The PDK used here is IHP SG13G2 with a modified .lib file: the timing, capacitance and power values were changed, while the .lef, .gds and wire RC files are unchanged. All results below are for the modified .lib, and differ from what the original PDK gives.

## src/rtl/proj_pkg.sv

```systemverilog
// Shared types and base helpers for the MinHash fragment projection path.
// Contents: extender FSM state type, 2-bit base codes, one-hot and complement helpers.
// No logic of its own; imported by frag_extender_stream and base_onehot.
package proj_pkg;

  typedef enum logic {
    IDLE   = 1'b0,
    STREAM = 1'b1
  } ext_state_e;

  localparam int BASE_W   = 2;
  localparam int ONEHOT_W = 4;

  localparam logic [BASE_W-1:0] BASE_A = 2'b00;
  localparam logic [BASE_W-1:0] BASE_C = 2'b01;
  localparam logic [BASE_W-1:0] BASE_G = 2'b10;
  localparam logic [BASE_W-1:0] BASE_T = 2'b11;

  function automatic logic [ONEHOT_W-1:0] base_to_onehot(input logic [BASE_W-1:0] b);
    logic [ONEHOT_W-1:0] oh;
    oh = '0;
    case (b)
      BASE_A:  oh = 4'b0001;
      BASE_C:  oh = 4'b0010;
      BASE_G:  oh = 4'b0100;
      BASE_T:  oh = 4'b1000;
      default: oh = '0;
    endcase
    return oh;
  endfunction

  // A<->T and C<->G; with this coding that is a bitwise inversion.
  function automatic logic [BASE_W-1:0] base_complement(input logic [BASE_W-1:0] b);
    logic [BASE_W-1:0] c;
    c = BASE_A;
    case (b)
      BASE_A:  c = BASE_T;
      BASE_C:  c = BASE_G;
      BASE_G:  c = BASE_C;
      BASE_T:  c = BASE_A;
      default: c = BASE_A;
    endcase
    return c;
  endfunction

endpackage

```

## src/rtl/base_onehot.sv

```systemverilog
// Combinational encoder: one 2-bit base code to a 4-bit one-hot base.
// Ports: base (encoded base in), onehot (one-hot base out). Latency 0.
// No handshake; purely combinational.
module base_onehot
  import proj_pkg::*;
(
  input  logic [BASE_W-1:0]   base,
  output logic [ONEHOT_W-1:0] onehot
);

  assign onehot = base_to_onehot(base);

endmodule

```

## src/rtl/frag_extender_stream.sv

```systemverilog
// Streaming fragment extender: for each enabled in-range k-mer slot, emits the whole
// fragment as PARTS one-hot GFM beats tagged with the centred signed index.
// Latency: accept at edge k gives the first beat in cycle k+1; one IDLE cycle between
// transactions. Backpressure: out_* hold while out_valid && !out_ready; in_ready is low
// while streaming and for one cycle after accepting a transaction with nothing to stream.
// Ports: clk/rst_n; in_valid/in_ready/in_fragment/in_kmer_indices/in_index_mask
// [/in_revcomp]; out_valid/out_ready/out_index/out_gfm/out_part/out_idx_last/out_last;
// err_oor. Optional feature macro: FRAG_EXT_REVCOMP_EN (reverse-complement streaming).
module frag_extender_stream
  import proj_pkg::*;
#(
  parameter int FRAG_SIZE      = 8,
  parameter int KMER_SIZE      = 4,
  parameter int INDICES_COUNT  = 4,
  parameter int BASE_LEN       = 2,
  parameter int ONE_HOT_LEN    = 4,
  parameter int BASES_PER_BEAT = 2,
  localparam int FRAG_LEN_BITS     = FRAG_SIZE * BASE_LEN,
  localparam int INDICE_LEN        = $clog2(FRAG_SIZE),
  localparam int SIGNED_INDICE_LEN = INDICE_LEN + 1,
  localparam int PARTS             = FRAG_SIZE / BASES_PER_BEAT,
  localparam int MAX_IDX           = FRAG_SIZE - KMER_SIZE,
  localparam int PART_W            = (PARTS > 1) ? $clog2(PARTS) : 1
) (
  input  logic                                  clk,
  input  logic                                  rst_n,
  input  logic                                  in_valid,
  output logic                                  in_ready,
  input  logic [FRAG_LEN_BITS-1:0]              in_fragment,
  input  logic [INDICES_COUNT*INDICE_LEN-1:0]   in_kmer_indices,
  input  logic [INDICES_COUNT-1:0]              in_index_mask,
`ifdef FRAG_EXT_REVCOMP_EN
  input  logic                                  in_revcomp,
`endif
  output logic                                  out_valid,
  input  logic                                  out_ready,
  output logic [SIGNED_INDICE_LEN-1:0]          out_index,
  output logic [BASES_PER_BEAT*ONE_HOT_LEN-1:0] out_gfm,
  output logic [PART_W-1:0]                     out_part,
  output logic                                  out_idx_last,
  output logic                                  out_last,
  output logic                                  err_oor
);

  localparam int SLOT_W = (INDICES_COUNT > 1) ? $clog2(INDICES_COUNT) : 1;
  localparam logic [INDICE_LEN-1:0]        MAX_IDX_I = INDICE_LEN'(MAX_IDX);
  localparam logic [SIGNED_INDICE_LEN-1:0] MAX_IDX_S = SIGNED_INDICE_LEN'(MAX_IDX);
  localparam logic [SIGNED_INDICE_LEN-1:0] HALF_S    = SIGNED_INDICE_LEN'(MAX_IDX / 2);
  localparam logic [PART_W-1:0]            LAST_PART = PART_W'(PARTS - 1);

  ext_state_e state_q, state_d;

  logic [BASE_LEN-1:0]   frag_q [FRAG_SIZE];
  logic [INDICE_LEN-1:0] idx_q  [INDICES_COUNT];
  logic [INDICES_COUNT-1:0] mask_q;
  logic [PART_W-1:0]     part_q;
  logic                  err_q;
  // Set for one cycle after accepting a transaction that has nothing to stream.
  logic                  flush_q;
`ifdef FRAG_EXT_REVCOMP_EN
  logic                  revcomp_q;
`endif

  logic [INDICES_COUNT-1:0] oor_vec;
  logic [INDICES_COUNT-1:0] mask_in;
  logic                     accept_in;
  logic                     beat_acc;
  logic                     last_part;
  logic [SLOT_W-1:0]        cur_slot;
  logic [INDICES_COUNT-1:0] cur_bit;
  logic [INDICES_COUNT-1:0] mask_after;
  logic                     streaming;

  // Out-of-range slots are dropped from the mask at capture time.
  always_comb begin
    oor_vec = '0;
    for (int i = 0; i < INDICES_COUNT; i++) begin
      oor_vec[i] = in_kmer_indices[i*INDICE_LEN +: INDICE_LEN] > MAX_IDX_I;
    end
  end

  assign mask_in   = in_index_mask & ~oor_vec;
  assign accept_in = (state_q == IDLE) && in_valid && in_ready;
  assign beat_acc  = (state_q == STREAM) && out_ready;
  assign last_part = (part_q == LAST_PART);
  assign streaming = (state_q == STREAM);

  // Lowest set bit of the remaining mask selects the current slot.
  always_comb begin
    cur_slot = '0;
    cur_bit  = '0;
    for (int i = INDICES_COUNT - 1; i >= 0; i--) begin
      if (mask_q[i]) begin
        cur_slot = SLOT_W'(i);
        cur_bit  = '0;
        cur_bit[i] = 1'b1;
      end
    end
  end

  assign mask_after = mask_q & ~cur_bit;

  always_ff @(posedge clk or negedge rst_n) begin
    if (!rst_n) begin
      state_q <= IDLE;
    end else begin
      state_q <= state_d;
    end
  end

  always_comb begin
    state_d   = state_q;
    in_ready  = 1'b0;
    out_valid = 1'b0;
    case (state_q)
      IDLE: begin
        in_ready = !flush_q;
        if (accept_in && (mask_in != '0)) state_d = STREAM;
      end
      STREAM: begin
        out_valid = 1'b1;
        if (beat_acc && last_part && (mask_after == '0)) state_d = IDLE;
      end
      default: state_d = IDLE;
    endcase
  end

  always_ff @(posedge clk or negedge rst_n) begin
    if (!rst_n) begin
      for (int i = 0; i < FRAG_SIZE; i++) frag_q[i] <= '0;
      for (int i = 0; i < INDICES_COUNT; i++) idx_q[i] <= '0;
      mask_q  <= '0;
      part_q  <= '0;
      err_q   <= 1'b0;
      flush_q <= 1'b0;
`ifdef FRAG_EXT_REVCOMP_EN
      revcomp_q <= 1'b0;
`endif
    end else begin
      err_q   <= accept_in && ((in_index_mask & oor_vec) != '0);
      flush_q <= accept_in && (mask_in == '0);
      if (accept_in) begin
        for (int i = 0; i < FRAG_SIZE; i++) frag_q[i] <= in_fragment[i*BASE_LEN +: BASE_LEN];
        for (int i = 0; i < INDICES_COUNT; i++) idx_q[i] <= in_kmer_indices[i*INDICE_LEN +: INDICE_LEN];
        mask_q <= mask_in;
        part_q <= '0;
`ifdef FRAG_EXT_REVCOMP_EN
        revcomp_q <= in_revcomp;
`endif
      end else if (beat_acc) begin
        if (last_part) begin
          part_q <= '0;
          mask_q <= mask_after;
        end else begin
          part_q <= part_q + 1'b1;
        end
      end
    end
  end

  // Beat data: bases [part*BASES_PER_BEAT +: BASES_PER_BEAT], lowest base in the LSBs.
  logic [BASES_PER_BEAT*ONE_HOT_LEN-1:0] gfm_raw;

  for (genvar b = 0; b < BASES_PER_BEAT; b++) begin : g_beat
    logic [INDICE_LEN-1:0] pos;
    logic [BASE_LEN-1:0]   base_sel;
    assign pos = INDICE_LEN'(part_q * BASES_PER_BEAT + b);
`ifdef FRAG_EXT_REVCOMP_EN
    assign base_sel = revcomp_q ? base_complement(frag_q[INDICE_LEN'(FRAG_SIZE - 1) - pos])
                                : frag_q[pos];
`else
    assign base_sel = frag_q[pos];
`endif
    base_onehot u_enc (
      .base   (base_sel),
      .onehot (gfm_raw[b*ONE_HOT_LEN +: ONE_HOT_LEN])
    );
  end

  logic [SIGNED_INDICE_LEN-1:0] eff_idx;
`ifdef FRAG_EXT_REVCOMP_EN
  // Reverse-complement mirrors the k-mer start before centring.
  assign eff_idx = revcomp_q ? (MAX_IDX_S - {1'b0, idx_q[cur_slot]}) : {1'b0, idx_q[cur_slot]};
`else
  assign eff_idx = {1'b0, idx_q[cur_slot]};
`endif

  // Outputs are forced to zero outside STREAM so reset/idle values are all zero.
  assign out_index    = streaming ? (eff_idx - HALF_S) : '0;
  assign out_gfm      = streaming ? gfm_raw : '0;
  assign out_part     = streaming ? part_q : '0;
  assign out_idx_last = streaming && last_part;
  assign out_last     = streaming && last_part && (mask_after == '0);
  assign err_oor      = err_q;

endmodule

```

## config.mk

```make
export PLATFORM = ihp-sg13g2
export DESIGN_NAME = frag_extender_stream
export DESIGN_NICKNAME = d
export VERILOG_FILES = /design/src/rtl/proj_pkg.sv /design/src/rtl/base_onehot.sv /design/src/rtl/frag_extender_stream.sv
export SDC_FILE = /design/constraint.sdc
export NUM_CORES = 1
export LEC_CHECK = 0
export ABC_AREA = 1
export BUFFER_PORTS_ARGS = -buffer_cell sg13g2_buf_2
export CORE_MARGIN = 17
export CORE_UTILIZATION = 48
export DETAILED_ROUTE_END_ITERATION = 8
export LIB_FILES = /design/modified/sg13g2_stdcell_typ_1p20V_25C.lib
export PLACE_DENSITY_LB_ADDON = 0.05
export SETUP_SLACK_MARGIN = 0.15
export SLEW_MARGIN = 40
export SYNTH_ARGS = -nofsm -noshare
export SYNTH_HDL_FRONTEND = slang
export SYNTH_SLANG_ARGS = --single-unit
```

## constraint.sdc

```tcl
create_clock -name clk -period 0.99 [get_ports clk]
set_clock_uncertainty 0.1 [all_clocks]
set_input_delay 0.0495 -clock clk [delete_from_list [all_inputs] [get_ports clk]]
set_output_delay 0.0495 -clock clk [all_outputs]
set_load 0.005 [all_outputs]
```

## ihp-sg13g2_excerpts/config.mk

```make
# Excerpt of ihp-sg13g2/config.mk
# A value set with ?= is a default, which the design's own settings replace.
export DONT_USE_CELLS += \
sg13g2_lgcp_1 \
sg13g2_sighold \
sg13g2_slgcp_1 \
sg13g2_dfrbp_2
export IO_PLACER_V ?= Metal2
export IO_PLACER_H ?= Metal3
export MIN_ROUTING_LAYER    ?= Metal2
export MAX_ROUTING_LAYER    ?= Metal5
```

## ihp-sg13g2_excerpts/tech.lef

```lef
# Excerpt of ihp-sg13g2/lef/sg13g2_tech.lef
LAYER Metal2
  TYPE ROUTING ;
  DIRECTION VERTICAL ;
  PITCH 0.48 ;
  WIDTH 0.20 ;
END Metal2
LAYER Metal3
  TYPE ROUTING ;
  DIRECTION HORIZONTAL ;
  PITCH 0.42 ;
  WIDTH 0.20 ;
END Metal3
LAYER Metal4
  TYPE ROUTING ;
  DIRECTION VERTICAL ;
  PITCH 0.48 ;
  WIDTH 0.20 ;
END Metal4
LAYER Metal5
  TYPE ROUTING ;
  DIRECTION HORIZONTAL ;
  PITCH 0.42 ;
  WIDTH 0.20 ;
END Metal5
# Excerpt of ihp-sg13g2/lef/sg13g2_stdcell.lef
SITE CoreSite
  CLASS CORE ;
  SIZE 0.48 BY 3.78 ;
END CoreSite
```

## ihp-sg13g2_excerpts/setRC.tcl

```tcl
# Excerpt of ihp-sg13g2/setRC.tcl
# kohm/um and pF/um, for estimates until the routed wires are extracted.
set_layer_rc -layer Metal2 -resistance 2.53519E-03 -capacitance 1.69121E-04
set_layer_rc -layer Metal3 -resistance 1.54329E-03 -capacitance 1.82832E-04
set_layer_rc -layer Metal4 -resistance 6.31424E-04 -capacitance 1.66454E-04
set_layer_rc -layer Metal5 -resistance 6.84051E-04 -capacitance 8.57431E-05
set_wire_rc -signal -resistance 2.07259E-03 -capacitance 1.73072E-04
set_wire_rc -clock -resistance 2.48603E-03 -capacitance 1.44812E-04
```

## ihp-sg13g2_excerpts/modified/cells.lib

```liberty
/* Modified .lib (not the original IHP SG13G2 values) */
/* Excerpt of the modified library that the flow read. Cells: for some kinds of gate, the type with
   the most instances after synthesis of the first run. It also covers part of the worst setup path
   after synthesis of the first run. Some of that path's arcs have their delay table, with only the
   index points near the path's slews and loads. Of an arc's conditions, only those that set its
   delay on the path are kept. Further tables are examples, with their first few index points only.
   Everything else is left out. */
/* /design/modified/sg13g2_stdcell_typ_1p20V_25C.lib (modified) */
library (sg13g2_stdcell_typ_1p20V_25C) {
  delay_model : table_lookup;
  capacitive_load_unit (1,pf);
  leakage_power_unit : "1pW";
  time_unit : "1ns";
  voltage_unit : "1V";
  nom_voltage : 1.2;
  power_lut_template (POWER_7x7ds1) {
    variable_1 : input_transition_time;
    variable_2 : total_output_net_capacitance;
  }
  lu_table_template (TIMING_DELAY_7x7ds1) {
    variable_1 : input_net_transition;
    variable_2 : total_output_net_capacitance;
  }
  power_lut_template (passive_POWER_7x1ds1) {
    variable_1 : input_transition_time;
  }
  cell (sg13g2_a21oi_1) {
    area : 9.072;
    cell_leakage_power : 66.3967;
    pin (Y) {
      direction : "output";
      function : "!((A1*A2)+B1)";
      max_capacitance : 0.3;
      timing () {
        related_pin : "A1";
        timing_sense : negative_unate;
        timing_type : combinational;
        cell_rise (TIMING_DELAY_7x7ds1) {
          index_1 ("0.0186, 0.0966");
          index_2 ("0.001, 0.0234, 0.039");
          values ( \
            "0.0417501, 0.159046, 0.239175", \
            "0.0646565, 0.187934, 0.268441" \
          );
        }
      }
    }
    pin (A1) {
      direction : "input";
      capacitance : 0.00262211;
    }
    pin (A2) {
      direction : "input";
      capacitance : 0.00265306;
    }
    pin (B1) {
      direction : "input";
      capacitance : 0.00250411;
    }
  }
  cell (sg13g2_buf_2) {
    area : 9.072;
    cell_leakage_power : 152.498;
    pin (X) {
      direction : "output";
      function : "A";
      max_capacitance : 0.6;
    }
    pin (A) {
      direction : "input";
      capacitance : 0.00217399;
    }
  }
  cell (sg13g2_buf_4) {
    area : 14.5152;
    pin (X) {
      direction : "output";
      function : "A";
      max_capacitance : 1.2;
      timing () {
        related_pin : "A";
        timing_sense : positive_unate;
        timing_type : combinational;
        cell_rise (TIMING_DELAY_7x7ds1) {
          index_1 ("0.0186, 0.0966");
          index_2 ("0.001, 0.0936");
          values ( \
            "0.0977905, 0.202131", \
            "0.155336, 0.261309" \
          );
        }
      }
    }
    pin (A) {
      direction : "input";
      capacitance : 0.00307278;
    }
  }
  cell (sg13g2_buf_8) {
    area : 23.5872;
    pin (X) {
      direction : "output";
      function : "A";
      max_capacitance : 2.4;
      timing () {
        related_pin : "A";
        timing_sense : positive_unate;
        timing_type : combinational;
        cell_rise (TIMING_DELAY_7x7ds1) {
          index_1 ("0.0186, 0.0966");
          index_2 ("0.001, 0.1872");
          values ( \
            "0.0771012, 0.177621", \
            "0.129276, 0.231419" \
          );
        }
      }
    }
    pin (A) {
      direction : "input";
      capacitance : 0.0071096;
    }
  }
  cell (sg13g2_dfrbpq_1) {
    area : 48.9888;
    cell_leakage_power : 245.048;
    pin (Q) {
      direction : "output";
      function : "IQ";
      max_capacitance : 0.3;
      timing () {
        related_pin : "CLK";
        timing_sense : non_unate;
        timing_type : rising_edge;
        cell_rise (TIMING_DELAY_7x7ds1) {
          index_1 ("0.0186, 0.0966, 0.174");
          index_2 ("0.0234, 0.039");
          values ( \
            "0.214909, 0.256926", \
            "0.251911, 0.29404", \
            "0.276693, 0.318811" \
          );
        }
      }
    }
    pin (CLK) {
      direction : "input";
      capacitance : 0.00243732;
      internal_power () {
        rise_power (passive_POWER_7x1ds1) {
          index_1 ("0.0186, 0.0966, 0.174");
          values ( \
            "0.00684902, 0.00660951, 0.00662588" \
          );
        }
      }
    }
    pin (D) {
      direction : "input";
      capacitance : 0.00124927;
    }
    pin (RESET_B) {
      direction : "input";
      capacitance : 0.00447626;
    }
    ff (IQ,IQN) {
      clear : "RESET_B'";
      clocked_on : "CLK";
      next_state : "D";
    }
  }
  cell (sg13g2_inv_1) {
    area : 5.4432;
    cell_leakage_power : 66.1534;
    pin (Y) {
      direction : "output";
      function : "!(A)";
      max_capacitance : 0.3;
      timing () {
        related_pin : "A";
        timing_sense : negative_unate;
        timing_type : combinational;
        cell_rise (TIMING_DELAY_7x7ds1) {
          index_1 ("0.0186, 0.0966, 0.174");
          index_2 ("0.001, 0.0234");
          values ( \
            "0.0197421, 0.081501", \
            "0.0382401, 0.122284", \
            "0.0474809, 0.154589" \
          );
        }
      }
    }
    pin (A) {
      direction : "input";
      capacitance : 0.00312552;
    }
  }
  cell (sg13g2_mux2_1) {
    area : 18.144;
    cell_leakage_power : 236.485;
    pin (X) {
      direction : "output";
      function : "(!S*A0)+(S*A1)";
      max_capacitance : 0.3;
      timing () {
        related_pin : "S";
        timing_sense : negative_unate;
        timing_type : combinational;
        when : "(A0 * !A1)";
        cell_fall (TIMING_DELAY_7x7ds1) {
          index_1 ("0.0186, 0.0966");
          index_2 ("0.001, 0.0234, 0.039");
          values ( \
            "0.171873, 0.253808, 0.298606", \
            "0.21327, 0.295116, 0.340065" \
          );
        }
      }
      internal_power () {
        related_pin : "S";
        rise_power (POWER_7x7ds1) {
          index_1 ("0.0186, 0.0966, 0.174");
          index_2 ("0.001, 0.0234, 0.039");
          values ( \
            "0.00989368, 0.0103085, 0.0103385", \
            "0.00979412, 0.0101879, 0.0102516", \
            "0.00976011, 0.0100768, 0.0101439" \
          );
        }
      }
    }
    pin (A0) {
      direction : "input";
      capacitance : 0.00236347;
    }
    pin (A1) {
      direction : "input";
      capacitance : 0.00245192;
    }
    pin (S) {
      direction : "input";
      capacitance : 0.00429276;
    }
  }
  cell (sg13g2_nand2_1) {
    area : 7.2576;
    cell_leakage_power : 43.0602;
    pin (Y) {
      direction : "output";
      function : "!(A*B)";
      max_capacitance : 0.3;
      timing () {
        related_pin : "A";
        timing_sense : negative_unate;
        timing_type : combinational;
        cell_rise (TIMING_DELAY_7x7ds1) {
          index_1 ("0.0186, 0.0966");
          index_2 ("0.001, 0.0234");
          values ( \
            "0.027716, 0.10597", \
            "0.0533208, 0.158006" \
          );
        }
      }
    }
    pin (A) {
      direction : "input";
      capacitance : 0.00259734;
    }
    pin (B) {
      direction : "input";
      capacitance : 0.00268031;
    }
  }
  cell (sg13g2_nor2_1) {
    area : 7.2576;
    cell_leakage_power : 73.8019;
    pin (Y) {
      direction : "output";
      function : "!(A+B)";
      max_capacitance : 0.3;
      internal_power () {
        related_pin : "B";
        rise_power (POWER_7x7ds1) {
          index_1 ("0.0186, 0.0966, 0.174");
          index_2 ("0.001, 0.0234");
          values ( \
            "0.00225438, 0.00267604", \
            "0.00217019, 0.00242041", \
            "0.00232571, 0.00239808" \
          );
        }
      }
    }
    pin (A) {
      direction : "input";
      capacitance : 0.00288865;
    }
    pin (B) {
      direction : "input";
      capacitance : 0.00277311;
    }
  }
  cell (sg13g2_nor2_2) {
    area : 10.8864;
    pin (Y) {
      direction : "output";
      function : "!(A+B)";
      max_capacitance : 0.3;
      timing () {
        related_pin : "A";
        timing_sense : negative_unate;
        timing_type : combinational;
        cell_fall (TIMING_DELAY_7x7ds1) {
          index_1 ("0.0966, 0.174");
          index_2 ("0.001, 0.0234");
          values ( \
            "0.0376452, 0.0708138", \
            "0.0485785, 0.0922368" \
          );
        }
      }
    }
    pin (A) {
      direction : "input";
      capacitance : 0.00551315;
    }
    pin (B) {
      direction : "input";
      capacitance : 0.0053241;
    }
  }
  cell (sg13g2_o21ai_1) {
    area : 9.072;
    cell_leakage_power : 64.5864;
    pin (Y) {
      direction : "output";
      function : "!((A1+A2)*B1)";
      max_capacitance : 0.3;
      timing () {
        related_pin : "A1";
        timing_sense : negative_unate;
        timing_type : combinational;
        cell_rise (TIMING_DELAY_7x7ds1) {
          index_1 ("0.0186, 0.0966");
          index_2 ("0.001, 0.0234");
          values ( \
            "0.0775361, 0.259407", \
            "0.110604, 0.296997" \
          );
        }
      }
    }
    pin (A1) {
      direction : "input";
      capacitance : 0.00300068;
    }
    pin (A2) {
      direction : "input";
      capacitance : 0.00297313;
    }
    pin (B1) {
      direction : "input";
      capacitance : 0.00285657;
    }
  }
}
```

# results with the modified .lib
# Yosys cells after proc, flatten, opt, wreduce, memory -nomap -nowiden
# Cells that the tools add are included.
# classes
addsub	3
mul	0
div	0
order_cmp	7
eq_ne	7
shift	0
mux	33
n_bitwise	9
reduce_logical	20
# ops
cell	count
$mux W4	8
$pmux W4 S4	2
$mux W2	12
$and A4 B4 Y4	3
$bmux W2 S3	2
$gt A3 B3 Y1 const B	4
$eq A2 B2 Y1 const B	5
$logic_and A1 B1 Y1	10
$ge A4 B4 Y1 const B	2
$logic_not A4 Y1	2
$mux W8	1
$not A3 Y4	2
$not A4 Y4	2
$reduce_bool A4 Y1	2
$bmux W3 S2	1
$mux W3	2
$eq A2 B1 Y1 const B	2
$logic_not A2 Y1	2
$mux W1	4
$reduce_bool A2 Y1	2
$sub A3 B2 Y4 const B	1
$add A3 B1 Y3 const B	1
$ge A3 B3 Y1 const B	1
$not A2 Y3	1
5 further kinds	5
# word_totals
regBits	37
latchBits	0
mem_bits_rw	0
mem_bits_ro	0
in_bits	36
memories	0

# Depth between registers and ports, before layout
# Gate-level depths: netlist of the first run.
# depth
ltp_word	10
ltp_mapped	11
mapped_depth_nobuf	11

# Cells and area by module
# From an unflattened synthesis of the first run, not the netlist that was laid out.
# hier_totals
cells_unflattened	243
hier_area_um2	3673.9
# modules_own_cells
module	instances	cells_each	area_each_um2	seq_area_each_um2
frag_extender_stream	1	231	3557.7	1812.6
base_onehot	2	6	58.1	0.0

# Worst setup path after synthesis of the first run
# OpenSTA, ideal clock, no wires.
# synth_path
path_type	flip-flop to flip-flop
startpoint	register state_q
endpoint	register frag_q[10] (netlist name)
arrival_ps	801
path_slack_ps	-32
path_stages_with_launch	6
path_buffers	2
cell_sequence	dfrbpq_1 nor2_2 nand2_1 buf_4 buf_8 mux2_1
# synth_via
elab_cells_between_ends	4
classes_between	mux (1); bitwise (1); reduce/logical (2)
# synth_lines
item	line_no	source
from (decl)	frag_extender_stream.sv:51	ext_state_e state_q, state_d;
from (signal assigned)	frag_extender_stream.sv:107	state_q <= state_d;
$mux W1	frag_extender_stream.sv:115	case (state_q)
net in_ready	frag_extender_stream.sv:28	output logic in_ready,
$logic_and A1 B1 Y1	frag_extender_stream.sv:83	assign accept_in = (state_q == IDLE) && in_valid && in_ready;
to (decl)	frag_extender_stream.sv:53	logic [BASE_LEN-1:0] frag_q [FRAG_SIZE];
# The timed path passes the listed nets, and every way through them passes these cells.
# A chain may end at the register's enable or synchronous reset.

# Worst setup path after layout of the first run
# layout_path
startpoint	register mask_q[2]
endpoint	output out_index[0]
# layout_via
elab_chain_len	9
# layout_rtl
item	line_no	source
from (decl)	frag_extender_stream.sv:55	logic [INDICES_COUNT-1:0] mask_q;
from (signal assigned)	frag_extender_stream.sv:145	mask_q <= mask_in;
from (signal assigned)	frag_extender_stream.sv:153	mask_q <= mask_after;
$mux W2 (3 in series)	frag_extender_stream.sv:93	if (mask_q[i]) begin
$not A2 Y3 (not written as such)	frag_extender_stream.sv:185	assign eff_idx = {1'b0, idx_q[cur_slot]};
$bmux W3 S2	frag_extender_stream.sv:185	
$mux W3 (not written as such) (2 in series)	frag_extender_stream.sv:185	
$sub A3 B2 Y4	frag_extender_stream.sv:189	assign out_index = streaming ? (eff_idx - HALF_S) : '0;
$mux W4	frag_extender_stream.sv:189	
to (decl)	frag_extender_stream.sv:37	output logic [SIGNED_INDICE_LEN-1:0] out_index,
# No other way between the ends. The select of a mux whose other input is x is not followed.

# Cells and area after synthesis of the first run, for the excerpt's cell types
# synth_cells_by_type
cell_type	count	total_area_um2
nor2_1	59	428.2
dfrbpq_1	37	1812.6
inv_1	34	185.1
a21oi_1	24	217.7
mux2_1	16	290.3
nand2_1	7	50.8
nor2_2	4	43.5
buf_2	3	27.2
buf_8	2	47.2
buf_4	1	14.5
o21ai_1	1	9.1
types not in the excerpt (7)	44	444.3
all cells	232	3570.5

# Cell delays on the worst setup path before layout of the first run
# OpenSTA, ideal clock, no wires.
# synth_launch
path_type	flip-flop to flip-flop
launch_clock_arrival_ns	0.0000
# synth_arcs
cell_type	pins	edge_in_out	input_transition_ns	fanout	load_pF	cell_delay_ns	out_arrival_ns
dfrbpq_1	CLK to Q	rise to rise	0.0000	7	0.0246	0.2094	0.2094
nor2_2	A to Y	rise to fall	0.1049	4	0.0127	0.0567	0.2662
nand2_1	A to Y	fall to rise	0.0365	1	0.0032	0.0419	0.3081
buf_4	A to X	rise to rise	0.0328	10	0.0461	0.1592	0.4672
buf_8	A to X	rise to rise	0.0859	10	0.0416	0.1443	0.6116
mux2_1	S to X	rise to fall	0.0507	1	0.0013	0.1898	0.8014
# synth_capture
arrival_ns	0.8014
required_ns	0.7696
path_slack_ns	-0.0318

# results with the modified .lib
==> impl_metrics.ini, run 1 <==
[run_status]
outcome = complete, but fails checks
violations = setup timing

[global_routing]
antenna_found_initial = 0
grt_pass1_vias = 2066
grt_pass1_wl_um = 12900
grt_max_degree = 9
track_usage = 0.0811
globalRouteOverflowTotal = 0

[clock_tree]
clk_latency_ns = 0.32
htree_levels = 3
clock_path_buffers = 2
path_clk_slew_ns = 0.06
cts_root_buf = buf_4
cts.sinks = 37
numCtsBuffers = 9
cts_tree = done

[synth]
syn_area_per_cell_um2 = 15.4
yosysSeqAreaShare = 0.508
yosys_warnings = 1
synth_cells = 232
syn_area_um2 = 3570
ys_ff_latch = 37
ys_types = 18
synth_nets = 268

[floorplanning]
initial_core_util = 0.500
die-width_um = 120
die-area_um2 = 14500
die_y_um = 120
taps = 0
core_um2 = 7150
ioPinCount = 55
rows = 22

[critical_path]
cp_slowest_cell = o21ai_1
worstPathCellList = o21ai_1 -> buf_1 -> buf_1 -> nor3_2 -> nor2_1 -> nor2_1 -> buf_2
path_buf_inv = 3
path_max_fanout = 4
arrival_ns = 1.20
cp-end-kind = output pin
cp-start-kind = register
cpPeakStageDelay_ns = 0.20
crit_family = buffers and inverters
critPathKind = register to output pin
cp.required_ns = 0.84

[placement]
dp.final_hpwl_um = 5680
finalWeightedCongestion = 0.490
io_buffers = 54

[sta]
fmax_mhz = 739
tightestPinTransition_ns = 0.239
min_period_ns = 1.35
hold_viol = 0
fanout_violations = 0
setup_viol = 53
relSlewSlack = 0.905
grt_setup_unrepaired = true
slew_violations = 0
fin_crit_sh = 1.37
setup_ws_ns = -0.363

[power_and_ir_drop]
intPower_mw = 4.06
ir_drop_v = 0.00839
clockPowerShare = 0.110
p_comb_frac = 0.559
switching_share = 0.364
power_density_nw_per_um2 = 1080
p_sw_mw = 2.33
finalPower_mw = 6.39
power_frac_seq = 0.331
p_leak_nw = 111

[routing]
wl_per_cell_um = 23.1
drt-metal2-wl_um = 5160
drtAntennaViolNets = 0
num_vias = 2042
routed-wl-metal4_um = 133
route.metal3.wl_um = 3690
routed_wl_um = 8980
viasPerCell = 5.26
drc_errors = 0
first_pass_iters = 4
drt_iter0_drc = 109

[layout]
layout-drive-gt1-share = 0.428
diodes = 0
layout_commonest_cell = buf_2
final_cell_mix = 62 x buf_2, 40 x buf_1, 36 x nor2_1, 34 x dlygate4sd3_1, 31 x dfrbpq_1
post-route-util = 0.825
syn_to_final_growth_pct = 65.1
nets = 419

[run]
max_cap_violations = 0

[worst_hold_path]
hold_path.class = primary input to register
worst reg2reg max path, stage by stage (launching register included):
cell,delay (ns)
dfrbpq_2,0.20
buf_1,0.10
nor2_2,0.07
nand2_2,0.12
buf_2,0.15
buf_8,0.12
mux2_1,0.17
layer usage:
metal,global-route usage,vias to the layer above,share of wire
Metal1,-,1091,-
Metal4,0,0,0.015
Metal2,0.199,917,0.57
Metal5,0,-,0
Metal3,0.133,34,0.41
state kept, by name (all words and copies together) (netlist names):
| name | flops |
|---|---|
| idx_q | 12 |
| flush_q | 1 |
| frag_q | 16 |
| err_oor | 1 |
| mask_q | 4 |
| state_q | 1 |
| part_q | 2 |
stage by stage:
stage	hold slack [ns]	TNS (ns)	worst slack [ns]	area (um^2)	cells
6_report	0.0810	-8.98	-0.363	5890	388
5_1_grt	0.0863	-12.78	-0.470	5890	388
4_1_cts	0.0714	-6.42	-0.400	5520	380
3_5_place_dp	0.146	-0.202	-0.0726	4270	317
3_3_place_gp	0.139	-0.0694	-0.0426	4270	317
2_1_floorplan	0.0421	0	0.0554	3650	232
kinds of logic (layout without fill, tap and decap cells):
family / count (synthesis) / after routing / share of synthesized area
compound gates: 35 / 35 / 0.0980
flops: 37 / 37 / 0.508
mux: 16 / 16 / 0.0813
buf+inv: 43 / 199 / 0.0828
simple gates: 101 / 101 / 0.230
final cells by class:
cell class,instances,area [um^2]
Timing Repair Buffer,146,1910
Sequential cell,37,1820
Multi-Input combinational cell,152,1730
Fill cell,262,1250
Inverter,37,245
Clock buffer,16,187
power groups by stage:
stage                     Combinational, mW  Clock (mW)  Sequential, mW
after floorplan                        1.62           0            2.00
after global placement                 2.36           0            2.06
after detailed placement               2.40           0            2.07
after CTS                              3.01       0.711            2.09
after global routing                   3.88       0.785            2.17
final                                  3.57       0.702            2.11
synthesized netlist by cell type:
master / count / area (um^2)
a221oi_1: 4 / 58.1
dfrbpq_1: 37 / 1810
inv_1: 34 / 185
nor4_1: 2 / 21.8
nor2_1: 59 / 428
inv_2: 3 / 21.8
buf_2: 3 / 27.2
nand2_1: 7 / 50.8
mux2_1: 16 / 290
nor2_2: 4 / 43.5
buf_8: 2 / 47.2
a21oi_1: 24 / 218
a22oi_1: 6 / 65.1
nor3_2: 2 / 32.7
nor2b_1: 13 / 118
o21ai_1: 1 / 9.07
nor3_1: 14 / 127
buf_4: 1 / 14.5
worst paths after layout:
| check | start | to | slack (ns) | cells past startpoint |
|---|---|---|---|---|
| setup / recovery | mask_q[2]$_DFFE_PN0P_ | out_index[0] | -0.36 | 7 |
| hold / removal | in_valid | part_q[0]$_DFFE_PN0P_ | 0.08 | 5 |
| setup reg to reg | state_q$_DFF_PN0_ | frag_q[13]$_DFFE_PN0P_ | -0.17 | 6 |
| hold reg to reg | idx_q[0]$_DFFE_PN0P_ | idx_q[0]$_DFFE_PN0P_ | 0.18 | 2 |
| max in group asynchronous | rst_n | idx_q[9]$_DFFE_PN0P_ | 0.53 | 2 |
| min in group asynchronous | rst_n | flush_q$_DFF_PN0_ | 0.12 | 2 |
what timing repair did:
| item | 4_1_cts | 5_1_grt |
|---|---|---|
| endpoints found under the setup margin | 53 | 55 |
| setup buffers | 13 | 8 |
| gates cloned | 0 | 0 |
| pin swaps | 16 | 21 |
| endpoints found under the hold margin | 37 | 0 |
| hold buffers | 34 | 0 |
| gates resized for setup | 65 | 49 |
No activity file was read; power rests on OpenSTA's default activity.
==> run 2, diff against run 1 <==
- CORE_UTILIZATION: 48 -> 50
- CTS_BUF_LIST: not set -> sg13g2_buf_2 sg13g2_buf_4 sg13g2_buf_8
# results with the modified .lib
==> run 2 against run 1 <==
The run ends with hold timing, setup timing unresolved; sequential power about the same; critical endpoint unchanged; setup slack worse by 0.050 ns; core utilization up 7.5 points.
==> impl_metrics.ini, run 2 (synthesized netlist as in run 1, its figures left out) <==
[layout]
top_regs = frag_q x16, idx_q x12, mask_q x4
regMostFlops = frag_q
diodes = 0
design_area_um2 = 6000
layout_commonest_cell = buf_2
syn_to_final_growth_pct = 68.0
fillers = 199
largest_reg_flops = 16
final_cell_mix = 63 x buf_2, 35 x dlygate4sd3_1, 34 x buf_1, 33 x nor2_1
nets = 425
post-route-util = 0.900
layout-drive-gt1-share = 0.467

[sta]
fmax_mhz = 713
tightestPinTransition_ns = 0.242
fanout_violations = 0
relSlewSlack = 0.903
whs_ns = -0.0196
setup_tns_ns = -11.67
slew_violations = 0
hold_viol = 1
min_period_ns = 1.40
fin_crit_sh = 1.42
setup_viol = 53
grt_setup_unrepaired = true
setup_ws_ns = -0.413

[global_routing]
grt_pass1_wl_um = 13000
grt_util_metal2 = 0.236
antenna_found_initial = 0
grt_pass1_vias = 2090
globalRouteOverflowTotal = 0
grt.busiest_layer = Metal2
gr-usage-metal4 = 0.00202
grt_use_metal3 = 0.114
track_usage = 0.0841
grt_max_degree = 9

[power_and_ir_drop]
p_leak_nw = 86.0
p_sw_mw = 2.50
power_frac_seq = 0.319
clockPowerShare = 0.100
switching_share = 0.377
intPower_mw = 4.12
power_density_nw_per_um2 = 1100
p_comb_frac = 0.582
ir_drop_v = 0.00675

[run]
max_cap_violations = 0

[routing]
drt_iter0_drc = 131
drtAntennaViolNets = 0
viasPerCell = 5.67
routed-wl-metal4_um = 574
routed_wl_um = 9950
drc_errors = 0
wl_per_cell_um = 25.5
drt-metal2-wl_um = 5860
first_pass_iters = 4
route.metal3.wl_um = 3510
num_vias = 2212

[critical_path]
arrival_ns = 1.25
path_max_fanout = 4
rr_worst_depth = 8
cp.required_ns = 0.84
cp-start-kind = register
r2r-start = state_q$_DFF_PN0_
cp-end-kind = output pin
r2r-end = mask_q[3]$_DFFE_PN0P_
r2r_slack_ns = -0.25
critPathKind = register to output pin

[worst_hold_path]
holdPathStages = 5
min_to = err_oor$_DFF_PN0_
min-delay-start = in_kmer_indices[1]
hold_path.class = primary input to register

[clock_tree]
htree_levels = 3
cts.sinks = 37
numCtsBuffers = 9
clk_latency_ns = 0.33
cts_root_buf = buf_4
path_clk_slew_ns = 0.06
cts_tree = done
clock_path_buffers = 2

[run_status]
outcome = complete, but fails checks
violations = hold timing, setup timing

[floorplanning]
initial_core_util = 0.536
die-width_um = 119
rows = 21
die_y_um = 119
taps = 0
ioPinCount = 55
die-area_um2 = 14000
core_um2 = 6670

[placement]
placed_cell_area_um2 = 4270
finalWeightedCongestion = 0.491
dp.final_hpwl_um = 5590
dp_worst_setup_slack_ns = -0.0498
io_buffers = 54
-- run 2: cell count changes in the layout (fill, tap and decap cells not counted), moves of 2 or more --
cell / delta
buf_8: +9
inv_1: +2
nor3_1: -5
nor2_1: -3
buf_16: -3
nor3_2: +5
buf_1: -6
inv_2: -2
nor2_2: +3
-- run 2: layout make-up --
cell class | count | area (um^2) | area share
inverter | 37 | 234 | 0.0390
clock buffer | 12 | 158 | 0.0263
multi-input combinational | 152 | 1790 | 0.298
timing repair buffer | 152 | 1990 | 0.332
sequential | 37 | 1830 | 0.304
-- run 2: worst max-delay path by stage --
stage	start	end	slack, ns	depth (start not counted)
finish	mask_q[2]$_DFFE_PN0P_	out_index[0]	-0.41	8
global route	mask_q[3]$_DFFE_PN0P_	out_index[2]	-0.54	12
CTS	mask_q[3]$_DFFE_PN0P_	out_index[2]	-0.39	8
detailed placement	mask_q[3]$_DFFE_PN0P_	out_index[2]	-0.05	11
global placement	mask_q[2]$_DFFE_PN0P_	out_index[2]	-0.03	8
floorplan	state_q$_DFF_PN0_	frag_q[10]$_DFFE_PN0P_	0.06	5
-- run 2: repair_timing --
action                                  in CTS  in global routing
endpoints found under the hold margin       38                  3
endpoints found under the setup margin      53                 55
gates cloned                                 0                  0
setup buffers                               16                 11
gates resized for setup                     73                 53
pin swaps                                   19                 17
hold buffers                                35                  1
-- run 2: per-layer routing --
layer | up-vias | part of all wire
Metal5 | - | 0
Metal2 | 1025 | 0.59
Metal1 | 1104 | -
Metal4 | 0 | 0.058
Metal3 | 83 | 0.35
-- run 2: worst max-delay path: stages (launching register included) --
cell and delay [ns]:
dfrbpq_2 0.20, o21ai_1 0.12, buf_2 0.18, buf_1 0.12, buf_1 0.10, nor3_2 0.03
nor2_1 0.05, nor2_1 0.03, buf_2 0.10
-- run 2: metrics by stage --
| step | hold WS [ns] | total power [mW] | cells |
|---|---|---|---|
| final | -0.0196 | 6.62 | 390 |
| after global routing | -0.0379 | 7.10 | 390 |
| after CTS | -0.0162 | 5.83 | 379 |
| after detailed placement | 0.139 | 4.47 | 316 |
| after global placement | 0.137 | 4.43 | 316 |
| after floorplan | 0.0421 | 3.62 | 232 |
-- run 2: power by group through the flow --
stage	Sequential (mW)	Clock (mW)	Combinational, mW
final	2.11	0.660	3.85
after global routing	2.17	0.736	4.19
after CTS	2.09	0.649	3.09
after detailed placement	2.06	0	2.40
after global placement	2.06	0	2.37
after floorplan	2.00	0	1.62
